### src/rtl/frame_assembler_if.sv
// Request/transmit bundle between the frame assembler and its neighbours.
// Pure wiring, no latency.
// Carries no flow control of its own: req is sampled only while the assembler is idle.
interface frame_assembler_if;
    logic        req;
    logic [7:0]  dev_id;
    logic [7:0]  func;
    logic [23:0] payload;
    logic        packet_done;
    logic        busy;
    logic        tx_enable;
    logic [63:0] frame_out;
    logic [7:0]  crc_out;
    logic        frame_done;
    logic        tx_timeout;

    modport master (
        output req, dev_id, func, payload, packet_done,
        input  busy, tx_enable, frame_out, crc_out, frame_done, tx_timeout
    );

    modport slave (
        input  req, dev_id, func, payload, packet_done,
        output busy, tx_enable, frame_out, crc_out, frame_done, tx_timeout
    );
endinterface

### src/rtl/frame_assembler.sv
// Builds a 7-byte frame, appends a bit-serial CRC-8 and hands it to the transmit controller.
// Latency: req at E0 -> tx_enable/frame_out after E57; frame_done one cycle after packet_done.
// No queueing: req is ignored while busy. The WAIT_TX watchdog is built only with FRAME_ASSEMBLER_TIMEOUT_EN.
module frame_assembler #(
    parameter logic [7:0]  START_BYTE     = 8'hAA,
    parameter logic [7:0]  END_BYTE       = 8'h55,
    parameter logic [7:0]  CRC_POLY       = 8'h07,
    parameter logic [7:0]  CRC_INIT       = 8'h00,
    parameter int unsigned TIMEOUT_CYCLES = 1000000
) (
    input  logic               clk,
    input  logic               rst,
    frame_assembler_if.slave   bus
);

    localparam logic [2:0] S_IDLE     = 3'd0;
    localparam logic [2:0] S_CRC_CALC = 3'd1;
    localparam logic [2:0] S_ISSUE    = 3'd2;
    localparam logic [2:0] S_WAIT_TX  = 3'd3;
    localparam logic [2:0] S_DONE     = 3'd4;

    logic [2:0]  state;
    logic [55:0] sh;
    logic [7:0]  crc;
    logic [5:0]  bit_cnt;
    logic        tx_enable_q;
    logic [63:0] frame_q;
    logic        fb;
    logic [7:0]  crc_next;

`ifdef FRAME_ASSEMBLER_TIMEOUT_EN
    logic [31:0] wd_cnt;
    logic        tx_timeout_q;
`endif

    always_comb begin
        fb       = crc[7] ^ sh[55];
        crc_next = {crc[6:0], 1'b0} ^ (fb ? CRC_POLY : 8'h00);
    end

    // The shift register rotates rather than discarding bits, so after 56
    // steps it again holds the latched bytes and serves as the frame source.
    always_ff @(posedge clk) begin
        if (rst) begin
            state       <= S_IDLE;
            sh          <= 56'h0;
            crc         <= 8'h00;
            bit_cnt     <= 6'd0;
            tx_enable_q <= 1'b0;
            frame_q     <= 64'h0;
`ifdef FRAME_ASSEMBLER_TIMEOUT_EN
            wd_cnt       <= 32'd0;
            tx_timeout_q <= 1'b0;
`endif
        end else begin
            tx_enable_q <= 1'b0;
`ifdef FRAME_ASSEMBLER_TIMEOUT_EN
            tx_timeout_q <= 1'b0;
`endif
            case (state)
                S_IDLE: begin
                    if (bus.req) begin
                        sh      <= {START_BYTE, bus.dev_id, bus.func, bus.payload, END_BYTE};
                        crc     <= CRC_INIT;
                        bit_cnt <= 6'd0;
                        state   <= S_CRC_CALC;
                    end
                end
                S_CRC_CALC: begin
                    crc     <= crc_next;
                    sh      <= {sh[54:0], sh[55]};
                    bit_cnt <= bit_cnt + 6'd1;
                    if (bit_cnt == 6'd55) begin
                        state <= S_ISSUE;
                    end
                end
                S_ISSUE: begin
                    frame_q     <= {sh, crc};
                    tx_enable_q <= 1'b1;
                    state       <= S_WAIT_TX;
`ifdef FRAME_ASSEMBLER_TIMEOUT_EN
                    wd_cnt      <= 32'd0;
`endif
                end
                S_WAIT_TX: begin
                    if (bus.packet_done) begin
                        state <= S_DONE;
                    end
`ifdef FRAME_ASSEMBLER_TIMEOUT_EN
                    else if (wd_cnt == 32'(TIMEOUT_CYCLES - 1)) begin
                        tx_timeout_q <= 1'b1;
                        state        <= S_IDLE;
                    end else begin
                        wd_cnt <= wd_cnt + 32'd1;
                    end
`endif
                end
                S_DONE: begin
                    state <= S_IDLE;
                end
                default: begin
                    state <= S_IDLE;
                end
            endcase
        end
    end

    assign bus.busy       = (state == S_CRC_CALC) || (state == S_ISSUE) || (state == S_WAIT_TX);
    assign bus.frame_done = (state == S_DONE);
    assign bus.tx_enable  = tx_enable_q;
    assign bus.frame_out  = frame_q;
    assign bus.crc_out    = frame_q[7:0];

`ifdef FRAME_ASSEMBLER_TIMEOUT_EN
    assign bus.tx_timeout = tx_timeout_q;
`else
    // No watchdog in this build; the limit parameter stays overridable but has no effect.
    assign bus.tx_timeout = (TIMEOUT_CYCLES == 0) ? 1'b0 : 1'b0;
`endif

endmodule

### src/flat_wrapper.sv
// flat-port wrapper written by rule: the top's interface ports become plain ports
module frame_assembler_flat 
#(
    parameter logic [7:0]  START_BYTE     = 8'hAA,
    parameter logic [7:0]  END_BYTE       = 8'h55,
    parameter logic [7:0]  CRC_POLY       = 8'h07,
    parameter logic [7:0]  CRC_INIT       = 8'h00,
    parameter int unsigned TIMEOUT_CYCLES = 1000000
)
  (clk, rst, bus_req, bus_dev_id, bus_func, bus_payload, bus_packet_done, bus_busy, bus_tx_enable, bus_frame_out, bus_crc_out, bus_frame_done, bus_tx_timeout);
  frame_assembler_if bus_i ();
  input  logic clk;
  input  logic rst;
  input wire logic [$bits(bus_i.req)-1:0] bus_req;
  input wire logic [$bits(bus_i.dev_id)-1:0] bus_dev_id;
  input wire logic [$bits(bus_i.func)-1:0] bus_func;
  input wire logic [$bits(bus_i.payload)-1:0] bus_payload;
  input wire logic [$bits(bus_i.packet_done)-1:0] bus_packet_done;
  output wire logic [$bits(bus_i.busy)-1:0] bus_busy;
  output wire logic [$bits(bus_i.tx_enable)-1:0] bus_tx_enable;
  output wire logic [$bits(bus_i.frame_out)-1:0] bus_frame_out;
  output wire logic [$bits(bus_i.crc_out)-1:0] bus_crc_out;
  output wire logic [$bits(bus_i.frame_done)-1:0] bus_frame_done;
  output wire logic [$bits(bus_i.tx_timeout)-1:0] bus_tx_timeout;
  assign bus_i.req = bus_req;
  assign bus_i.dev_id = bus_dev_id;
  assign bus_i.func = bus_func;
  assign bus_i.payload = bus_payload;
  assign bus_i.packet_done = bus_packet_done;
  assign bus_busy = bus_i.busy;
  assign bus_tx_enable = bus_i.tx_enable;
  assign bus_frame_out = bus_i.frame_out;
  assign bus_crc_out = bus_i.crc_out;
  assign bus_frame_done = bus_i.frame_done;
  assign bus_tx_timeout = bus_i.tx_timeout;
  frame_assembler #(.START_BYTE(START_BYTE), .END_BYTE(END_BYTE), .CRC_POLY(CRC_POLY), .CRC_INIT(CRC_INIT), .TIMEOUT_CYCLES(TIMEOUT_CYCLES)) u_core (.clk(clk), .rst(rst), .bus(bus_i));
endmodule
### config.mk
export PLATFORM = ihp-sg13g2
export DESIGN_NAME = frame_assembler_flat
export DESIGN_NICKNAME = d
export VERILOG_FILES = /design/src/rtl/frame_assembler_if.sv /design/src/rtl/frame_assembler.sv /design/src/flat_wrapper.sv
export SDC_FILE = /design/constraint.sdc
export NUM_CORES = 1
export LEC_CHECK = 0
export BUFFER_PORTS_ARGS = -buffer_cell sg13g2_buf_2
export CAP_MARGIN = 20
export CORE_UTILIZATION = 55
export CTS_BUF_LIST = sg13g2_buf_8 sg13g2_buf_16
export CTS_CLUSTER_SIZE = 5
export DETAILED_ROUTE_END_ITERATION = 10
export PLACE_DENSITY = 0.8
export SETUP_SLACK_MARGIN = 0.05
export SYNTH_ARGS = -nofsm -noshare
export SYNTH_HDL_FRONTEND = slang
export SYNTH_SLANG_ARGS = --single-unit
### constraint.sdc
create_clock -name clk -period 1.1 [get_ports clk]
set_input_delay 0.055 -clock clk [delete_from_list [all_inputs] [get_ports clk]]
set_output_delay 0.055 -clock clk [all_outputs]
set_load 0.02 [all_outputs]
==> metrics.md, run 1 <==
| Metric | Value |
|---|---|
| Final period utilization | 0.947 |
| P&R area growth vs syn | 32.7% |
| Die Width | about 180 um |
| CP Launch Type | flip-flop |
| Register area | 0.00677 mm^2 |
| Tot GR Track Use | 0.0935 |
| Top FF cell, synth | dfrbpq_1 |
| Reg2Reg Setup Slack | 0.09 ns |
| Die height | 183 um |
| Die Area | between 0.03 and 0.04 mm^2 |
| Crit path max-delay family | buffers and inverters |
| Peak ir drop on the vdd network | 23.9 mV |
| Yosys warns | 1 |
| Largest net degree at the start of global routing | 17 |
| Sequential area share after synthesis | 0.558 |
| Area contributors post-synth | dfrbpq_1 (56%), nand2_1 (8.5%), mux2_1 (5.8%) |
| Final instance area | 0.0161 mm^2 |
| Buf+Inv Stages, Crit Path | 3 |
| Vias in the first global route | 5735 |
| Worst-path cell chain | buf_8 -> nor2_2 -> buf_2 -> and2_1 -> buf_8 |
| Core Area | about 0.021 mm^2 |
| Area of the multi-input gates | 0.00422 mm^2 |
| Initial core utilization | 0.570 |
| Routed len/inst | approximately 22 um |
| Worst setup EP type | output pin |
| DRT iter0 DRCs | around 300 |
| DP Worst Slack | 0.00630 ns |
| Global-route wire length before repair | 36700 um |
| Setup WS post-layout | 0.0581 ns |
| Count leader, synth | nand2_1 |
| Cell taking the most area after synthesis | dfrbpq_1 |
| Row count | 38 |
| Max-cap violations | 0 |
| Crit Path Category | flip-flop to output pin |
| Worst-Margin Slew | 0.232 ns |
| Share of layout cells above drive strength 1 | 0.209 |
| Skew-Pair Late Insertion Delay | around 0.36 ns |
| Critical Path Max Stage Delay | 0.20 ns |
| Final Slew Violations | 0 |
| GPL Wtd Cong | approximately 0.5 |
| Tap Count | 0 |
| Critical path's slowest cell | dfrbpq_2 |
| Maximum fanout along the worst path | 7 |
| Drc violations | 0 |
| H-tree depth | 5 |
| Metal3 Use GR | 0.138 |
| Initial antenna violation count | 0 |
| Max-fanout violation count | 1 |
| Gate Count Post-Synth | 676 |
| Post-synthesis cell area | roughly 0.012 mm^2 |
| LEAKAGE | 448 nW |
| Clock Pin Slew Worst Setup and Hold Paths | 0.02 ns |
| Top Usage Layer GRT | Metal2 |
| Final Routed Wirelength | around 23000 um |
| Antenna cells | 0 |
| RSZ-0062 raised after global routing | yes |
| Final hold vios | 0 |
| Slew margin rel. | 0.907 |
| Vias per cell | 5.29 |
| Num CTS Buffers | 49 |
| Fill cell count | 877 |
| Setup Skew | 0.00769 ns |
| Pwr Total | 13.9 mW |
| I/O Buffers | 118 |
| Synthesized area per cell | 17.9 um^2 |
| Nets | 1067 |
| Metal2 Usage GRT | 0.247 |
| Clock sink total | 138 |
| GR Overflow Total | 0 |
| Status | complete, but fails checks |
| Worst path arrival time | between 0.9 and 1 ns |
| Critical Path RT | 1.04 ns |
| DP HPWL | about 17000 um |
| Setup Viol. Count Final | 0 |
| Metal4 usage | 0.00187 |
| Drt first pass iters | 4 |
| P per Cell Area | 862 mW/mm^2 |
| Top cell type's share of synthesized area | 0.558 |
| Post-synth top cells | nand2_1 (142), dfrbpq_1 (138), a21oi_1 (73) |
| DP Area | between 0.01 and 0.015 mm^2 |
| TritonCTS clock tree | built |
| Minimum clock period | 1.04 ns |
| #FFs+latches synth | 138 |
| Post-synthesis cell type count | 32 |
| Via count | 5453 |
| DRT antenna net count | 0 |
| Failing checks | max-fanout violations |
| Hold WC Path Type | input pin to flip-flop |
| # IOs | 120 |
| CTS root buf | buf_8 |
| Worst path most repeated cell | buf_8 |
| Achievable Freq | 0.960 GHz |
| CTS Buffer Depth | 3 |
[tightest hold or removal path, cell delays in order]
cell      delay [ns]
buf_2           0.06
nor2b_1         0.05
mux2_1          0.10
a221oi_1        0.06
[repair_timing]
action	CTS	global route
gates cloned	0	0
gates resized for setup	9	19
hold buffers	22	0
hold endpoints to repair	23	0
setup endpoints to repair	14	73
pin swaps	1	5
setup buffers	1	0
[power breakdown]
group | internal (mW) | switching, mW | total, mW
combinational | 0.328 | 0.348 | 0.676
sequential | 7.00 | 0.0685 | 7.07
clock | 4.33 | 1.78 | 6.11
total | 11.7 | 2.20 | 13.9
[placed cells by master, fill, tap and decap left out, types with 12 or more instances in the layout]
cell           count
dfrbpq_1         135
a22oi_1           12
buf_16            16
a21oi_1           73
nor2_1            35
buf_1             52
inv_1             52
buf_8             42
dlygate4sd3_1     22
a221oi_1          39
nand2_1          142
mux2_1            39
nor2b_1           40
tiehi            138
buf_2            138
[routing by layer]
| layer | up-vias | wire length [um] |
|---|---|---|
| Metal4 | 0 | 651 |
| Metal1 | 2939 | - |
| Metal3 | 90 | 9420 |
| Metal2 | 2424 | 12900 |
| Metal5 | - | 0 |
[sequential cells by signal (all words and copies together), names as in the netlist]
| register | count |
|---|---|
| u_core.bit_cnt | 6 |
| u_core.bus.frame_out | 64 |
| u_core.bus.tx_enable | 1 |
| u_core.crc | 8 |
| u_core.sh | 56 |
| u_core.state | 3 |
[metrics by stage]
step / hold slack (ns) / std cells / util / setup TNS, ns
final: 0.0160 / 1031 / 0.757 / 0
after global routing: 0.0145 / 1031 / 0.757 / -0.00677
after CTS: 0.000899 / 1031 / 0.754 / 0
after detailed placement: 0.261 / 949 / 0.661 / 0
after global placement: 0.252 / 949 / 0.661 / 0
after floorplan: 0.164 / 813 / - / 0
[final cells by class]
| class | count | share of cell area |
|---|---|---|
| sequential | 138 | 0.421 |
| timing repair buffer | 227 | 0.142 |
| clock buffer | 49 | 0.0936 |
| inverter | 42 | 0.0142 |
| multi-input combinational | 426 | 0.263 |
| tie | 139 | 0.0628 |
| clock inverter | 10 | 0.00339 |
[cells by family after synthesis]
kind of cell	synth area share
compound gates	0.116
buf+inv	0.0925
simple gates	0.167
other cells	0.00120
mux	0.0585
flops	0.558
xor+xnor	0.00719
[path summary, 6_finish.rpt]
| path | endpoint | depth (start not counted) | start |
|---|---|---|---|
| max | bus_frame_done | 5 | u_core.state[0] |
| min | u_core.sh[31] | 4 | bus_payload[23] |
| max reg2reg | u_core.sh[17] | 4 | u_core.state[0] |
| min reg2reg | u_core.bus.frame_out[39] | 2 | u_core.sh[31] |
Note: power is estimated with default switching activity, not from simulation.
==> inputs of run 2 (changes only) <==
--- a/config.mk
+++ b/config.mk
@@ -7,12 +7,14 @@
 export LEC_CHECK = 0
 export BUFFER_PORTS_ARGS = -buffer_cell sg13g2_buf_2
 export CAP_MARGIN = 20
+export CORE_ASPECT_RATIO = 1.5
 export CORE_UTILIZATION = 55
 export CTS_BUF_LIST = sg13g2_buf_8 sg13g2_buf_16
 export CTS_CLUSTER_SIZE = 5
 export DETAILED_ROUTE_END_ITERATION = 10
 export PLACE_DENSITY = 0.8
 export SETUP_SLACK_MARGIN = 0.05
+export SLEW_MARGIN = 20
 export SYNTH_ARGS = -nofsm -noshare
 export SYNTH_HDL_FRONTEND = slang
 export SYNTH_SLANG_ARGS = --single-unit
==> run 2 against run 1 <==
  * The run still ends with max-fanout violations unresolved
  * Global-route usage up 0.28 points
  * Largest cell class unchanged
  * Sequential power is essentially flat
  * Core utilization grew 0.71 points
==> metrics.md, run 2 (synthesized netlist as in run 1, its figures left out) <==
| Metric | Value |
|---|---|
| Status | complete, but fails checks |
| Failing checks | max-fanout violations |
| DP HPWL | 17700 um (+5.1%) |
| Peak ir drop on the vdd network | 19.7 mV (-18%) |
| DRT antenna net count | 0 (unchanged) |
| Slew margin rel. | 0.900 (-0.00764) |
| Worst setup EP type | output pin |
| Clock Pin Slew Worst Setup and Hold Paths | 0.03 ns (about the same) |
| Cell Int Power | 11.7 mW (+0.33%) |
| Via count | 5649 (+3.6%) |
| Skew-Pair Late Insertion Delay | 0.37 ns (about the same) |
| Clock share of power | 0.442 (about the same) |
| Final setup TNS | 0 ns (unchanged) |
| Largest net degree at the start of global routing | 17 (unchanged) |
| Hold WC Path Type | input pin to flip-flop |
| CTS root buf | buf_8 |
| Setup Viol. Count Final | 0 (unchanged) |
| Sw Ratio | 0.163 (+0.00428) |
| Tap Count | 0 (unchanged) |
| Worst path arrival time | 1.00 ns (about the same) |
| Critical Path Max Stage Delay | 0.20 ns (about the same) |
| Final hold vios | 0 (unchanged) |
| GPL Wtd Cong | 0.506 (-1.5%) |
| RSZ-0062 raised after global routing | yes |
| Share of layout cells above drive strength 1 | 0.211 (+0.00209) |
| Final Routed Wirelength | 24300 um (+5.6%) |
| Worst path most repeated cell | buf_8 |
| Row count | 47 (+24%) |
| Global-route wire length before repair | 37700 um (+2.6%) |
| Achievable Freq | 0.945 GHz (-1.5%) |
| Final Slew Violations | 0 (unchanged) |
| DRT iter0 DRCs | 368 (+24%) |
| P per Cell Area | 855 mW/mm^2 (-0.88%) |
| Final instance area | 0.0163 mm^2 (+1.7%) |
| TritonCTS clock tree | built |
| Clock sink total | 138 (unchanged) |
| Setup Skew | 0.00561 ns (-0.00208 ns) |
| Vias per cell | 5.36 (+1.3%) |
| Num CTS Buffers | 49 (unchanged) |
| # IOs | 120 (unchanged) |
| Critical Path RT | 1.04 ns (about the same) |
| Antenna cells | 0 (unchanged) |
| Max reg flops | 64 (unchanged) |
| Max-cap violations | 0 (unchanged) |
| Die Width | 156 um (-15%) |
| GR Overflow Total | 0 (unchanged) |
| Maximum fanout along the worst path | 3 (-4) |
| CTS Buffer Depth | 3 (unchanged) |
| Drt first pass iters | 5 (+1) |
| Minimum clock period | 1.06 ns (+0.0164 ns) |
| Drc violations | 0 (unchanged) |
| Die height | 217 um (+18%) |
| Final period utilization | 0.962 (+0.0149) |
| Max-fanout violation count | 1 (unchanged) |
| Initial antenna violation count | 0 (unchanged) |
| Crit path max-delay family | buffers and inverters |
| Reg power frac | 0.506 (-0.004) |
| Initial core utilization | 0.566 (-0.00449) |
| Buf+Inv Stages, Crit Path | 3 (unchanged) |
| Combinational power share | 0.052 (+0.003) |
| CP Launch Type | flip-flop |
| Vias in the first global route | 5731 (-0.070%) |
| Net Sw Power | 2.28 mW (+3.6%) |
| H-tree depth | 5 (unchanged) |
| Critical path's slowest cell | dfrbpq_2 |
| Die Area | 0.0338 mm^2 (+0.64%) |
| P&R area growth vs syn | 35.1% |
| Core Area | 0.0214 mm^2 (+0.79%) |
| Routed len/inst | 23.1 um (+3.3%) |
| Nets | 1090 (+2.2%) |
| LEAKAGE | 444 nW (-1.0%) |
| DP Area | 0.0141 mm^2 (+0.59%) |
| Commonest non-fill, non-tap cell in the layout | nand2_1 |
| Tot GR Track Use | 0.0963 (+0.00280) |
| Worst-path cell chain | buf_8 -> nor2_2 -> buf_2 -> and2_1 -> buf_8 |
| Worst-Margin Slew | 0.252 ns (+0.0191 ns) |
| I/O Buffers | 118 (unchanged) |
| Crit Path Category | flip-flop to output pin |
| Commonest non-fill, non-tap cells in the layout | nand2_1 (142), buf_2 (138), tiehi (138) |
[run 2: cell count changes in the layout (fill, tap and decap cells not counted), sizes merged]
cell         before  now
buf             254  275
dlygate4sd3      22   24
[run 2: layer usage]
layer / wire (um) / GRT usage / up-vias
Metal5: 0 / 0 / -
Metal4: 1090 / 0.00363 / 0
Metal3: 9150 / 0.131 / 181
Metal2: 14100 / 0.263 / 2483
Metal1: - / - / 2985
[run 2: worst reg2reg max path, delay by kind of cell, from the launching register on]
kind,cells,stage delay (ns)
buf+inv,2,0.23
flops,1,0.21
simple gates,4,0.44
[run 2: per-stage QoR]
step	hold slack, ns	utilization	worst slack (ns)	cells	power [mW]
after global placement	0.245	0.660	0.0692	956	7.70
after global routing	0.0106	0.764	-0.0123	1054	14.3
after detailed placement	0.248	0.660	0.0260	956	7.72
final	0.0145	0.764	0.0417	1054	14.0
after CTS	0.000515	0.753	0.0140	1040	13.9
after floorplan	0.164	-	0.179	813	7.57
[run 2: path summary, 6_finish.rpt]
check,from,endpoint,slack (ns),depth (start not counted)
setup reg to reg,u_core.state[0],u_core.sh[55],0.07,6
hold reg to reg,u_core.sh[32],u_core.bus.frame_out[40],0.29,2
hold / removal,bus_payload[13],u_core.sh[21],0.01,4
setup / recovery,u_core.state[1],bus_frame_done,0.04,5
[run 2: final cells by class]
type                            instances  area [um^2]
Sequential cell                       138         6760
Inverter                               42          229
Fill cell                             889         5050
Tie cell                              139         1010
Clock buffer                           49         1500
Clock inverter                         10         54.4
Timing Repair Buffer                  250         2570
Multi-Input combinational cell        426         4220
[run 2: power by group through the flow]
stage | clock, mW | sequential [mW] | combinational (mW)
2_1_floorplan | 0 | 7.09 | 0.474
3_3_place_gp | 0 | 7.11 | 0.593
3_5_place_dp | 0 | 7.12 | 0.606
4_1_cts | 6.20 | 7.07 | 0.678
5_1_grt | 6.46 | 7.08 | 0.802
6_report | 6.18 | 7.07 | 0.726
[run 2: timing repair]
| item | 4_1_cts | 5_1_grt |
|---|---|---|
| pin swaps | 0 | 12 |
| gates cloned | 0 | 0 |
| hold endpoints to repair | 28 | 0 |
| setup endpoints to repair | 30 | 52 |
| setup buffers | 1 | 14 |
| hold buffers | 24 | 0 |
| gates resized for setup | 10 | 26 |
==> inputs of run 3 (changes only) <==
--- a/config.mk
+++ b/config.mk
@@ -12,7 +12,7 @@
 export CTS_BUF_LIST = sg13g2_buf_8 sg13g2_buf_16
 export CTS_CLUSTER_SIZE = 5
 export DETAILED_ROUTE_END_ITERATION = 10
-export PLACE_DENSITY = 0.8
+export PLACE_DENSITY = 0.83
 export SETUP_SLACK_MARGIN = 0.05
 export SLEW_MARGIN = 20
 export SYNTH_ARGS = -nofsm -noshare
==> run 3 against run 2 <==
  * Largest power group unchanged
  * Clock skew is 0.0073 ns higher
  * Via count down 0.39%
  * The flow still finishes with violations (max-fanout violations)
  * Sequential power about the same
==> metrics.md, run 3 (synthesized netlist as in run 1, its figures left out) <==
| Metric | Value |
|---|---|
| Critical Path Max Stage Delay | 0.21 ns (about the same) |
| GR Overflow Total | 0 (unchanged) |
| Tap Count | 0 (unchanged) |
| # IOs | 120 (unchanged) |
| Area of the multi-input gates | 0.00422 mm^2 (about the same) |
| Setup crit end | u_core.sh[20] |
| Core Area | 0.0214 mm^2 (unchanged) |
| Setup Skew | 0.0129 ns (+0.00726 ns) |
| Worst path arrival time | 1.23 ns (+0.23 ns) |
| Reg power frac | 0.505 (about the same) |
| Maximum fanout along the worst path | 8 (+5) |
| P&R area growth vs syn | 35.6% |
| Slew margin rel. | 0.908 (+0.00834) |
| Peak ir drop on the vdd network | 19.0 mV (-3.6%) |
| Commonest non-fill, non-tap cells in the layout | buf_2 (143), nand2_1 (142), tiehi (138) |
| Max-fanout violation count | 1 (unchanged) |
| Clock share of power | 0.443 (about the same) |
| Antenna cells | 0 (unchanged) |
| Die Area | 0.0338 mm^2 (unchanged) |
| Commonest non-fill, non-tap cell in the layout | buf_2 |
| Die Width | 156 um (unchanged) |
| H-tree depth | 5 (unchanged) |
| LEAKAGE | 442 nW (-0.32%) |
| Setup crit start | u_core.state[0] |
| Final Slew Violations | 0 (unchanged) |
| Max-cap violations | 0 (unchanged) |
| Sw Ratio | 0.164 (+0.00134) |
| Critical path's slowest cell | dfrbpq_2 |
| Achievable Freq | 0.983 GHz (+4.1%) |
| Combinational power share | 0.051 (about the same) |
| Skew-Pair Late Insertion Delay | 0.37 ns (about the same) |
| CTS Buffer Depth | 3 (unchanged) |
| CTS root buf | buf_8 |
| Minimum clock period | 1.02 ns (-0.0412 ns) |
| Largest net degree at the start of global routing | 17 (unchanged) |
| Final period utilization | 0.925 (-0.0375) |
| Worst R2R Path Depth | 5 (-1) |
| Worst setup EP type | flip-flop |
| Status | complete, but fails checks |
| Worst-Margin Slew | 0.231 ns (-0.0209 ns) |
| Register area | 0.00676 mm^2 (unchanged) |
| Nets | 1090 (unchanged) |
| Initial antenna violation count | 0 (unchanged) |
| P per Cell Area | 852 mW/mm^2 (-0.31%) |
| Clock Pin Slew Worst Setup and Hold Paths | 0.02 ns (about the same) |
| Drt first pass iters | 4 (-1) |
| Tot GR Track Use | 0.0986 (+0.00224) |
| Final hold vios | 0 (unchanged) |
| GPL Wtd Cong | 0.532 (+5.1%) |
| Num CTS Buffers | 49 (unchanged) |
| Hold WC Path Type | input pin to flip-flop |
| Failing checks | max-fanout violations |
| Row count | 47 (unchanged) |
| Vias in the first global route | 5858 (+2.2%) |
| Global-route wire length before repair | 38600 um (+2.4%) |
| Worst R2R End | u_core.sh[20] |
| Routed len/inst | 23.3 um (+0.90%) |
| Reg2Reg Setup Slack | 0.08 ns (about the same) |
| Hold Slack | 0.0145 ns (-0.0000152 ns) |
| Via count | 5627 (-0.39%) |
| CP Launch Type | flip-flop |
| DP HPWL | 17400 um (-1.5%) |
| Clock sink total | 138 (unchanged) |
| Final setup TNS | 0 ns (unchanged) |
| Vias per cell | 5.34 (-0.39%) |
| TritonCTS clock tree | built |
| Critical Path RT | 1.31 ns (+0.27 ns) |
| Worst r2r src | u_core.state[0] |
| DRT iter0 DRCs | 307 (-17%) |
| Fill cell count | 885 (-0.45%) |
| Crit Path Category | flip-flop to flip-flop |
| Initial core utilization | 0.566 (unchanged) |
| Worst-path cell chain | or2_1 -> nand2_2 -> buf_8 -> buf_2 -> a221oi_1 |
| Die height | 217 um (unchanged) |
| I/O Buffers | 118 (unchanged) |
| RSZ-0062 raised after global routing | yes |
| Drc violations | 0 (unchanged) |
| Setup Viol. Count Final | 0 (unchanged) |
| Net Sw Power | 2.30 mW (+0.92%) |
| Max reg flops | 64 (unchanged) |
| Final Routed Wirelength | 24500 um (+0.90%) |
| Share of layout cells above drive strength 1 | 0.215 (+0.00474) |
| DRT antenna net count | 0 (unchanged) |
| Cell Int Power | 11.7 mW (about the same) |
-- run 3: cell types whose count changed in the layout (fill, tap and decap cells not counted) --
cell | before | now
and2_1 | 2 | 0
or2_1 | 2 | 3
or2_2 | 1 | 0
buf_4 | 10 | 7
buf_1 | 65 | 56
and2_2 | 1 | 3
buf_8 | 46 | 48
buf_2 | 138 | 143
dlygate4sd3_1 | 24 | 29
-- run 3: per-stage QoR --
stage | worst slack (ns) | power (mW) | util | cells | cell area [um^2]
floorplan | 0.179 | 7.57 | - | 813 | 13100
global placement | 0.0748 | 7.71 | 0.667 | 961 | 14300
detailed placement | 0.0432 | 7.73 | 0.667 | 961 | 14300
CTS | 0.00987 | 14.0 | 0.763 | 1049 | 16300
global route | 0.0211 | 14.3 | 0.767 | 1054 | 16400
finish | 0.0829 | 14.0 | 0.767 | 1054 | 16400
-- run 3: timing repair --
item / in CTS / in global routing
setup buffers: 0 / 5
setup endpoints to repair: 7 / 41
hold endpoints to repair: 30 / 0
pin swaps: 0 / 3
resized for setup: 5 / 14
hold buffers: 29 / 0
-- run 3: worst min path at each step --
| stage | start | endpoint | slack [ns] | cells after the start |
|---|---|---|---|---|
| after CTS | bus_dev_id[4] | u_core.sh[44] | 0.0005 | 4 |
| final | bus_payload[7] | u_core.sh[15] | 0.01 | 4 |
| after global placement | bus_packet_done | u_core.state[2] | 0.26 | 3 |
| after detailed placement | bus_packet_done | u_core.state[2] | 0.27 | 3 |
| after global routing | rst | u_core.sh[23] | 0.02 | 3 |
| after floorplan | bus_packet_done | u_core.state[2] | 0.16 | 2 |
-- run 3: cell type report --
type                            count  share of cell area
Clock buffer                       49              0.0916
Clock inverter                     10             0.00332
Inverter                           42              0.0139
Multi-Input combinational cell    426               0.257
Sequential cell                   138               0.412
Tie cell                          139              0.0615
Timing Repair Buffer              250               0.160
-- run 3: worst max-delay path, delay by kind of cell, from the launching register on --
| family | cells | cell delay (ns) |
|---|---|---|
| buf+inv | 2 | 0.24 |
| simple gates | 2 | 0.22 |
| flops | 1 | 0.21 |
| compound gates | 1 | 0.19 |
-- run 3: routing by layer --
layer   wire length (um)  vias to the layer above  GRT usage  part of all wire
Metal4               851                        0    0.00260             0.035
Metal2             14000                     2518      0.265              0.57
Metal1                 -                     2973          -                 -
Metal5                 0                        -          0                 0
Metal3              9710                      136      0.138              0.40
-- run 3: power groups by stage --
stage	Clock [mW]	Combinational [mW]	Sequential (mW)
floorplan	0	0.474	7.09
global placement	0	0.596	7.11
detailed placement	0	0.612	7.11
CTS	6.22	0.688	7.06
global route	6.45	0.793	7.07
finish	6.20	0.718	7.07
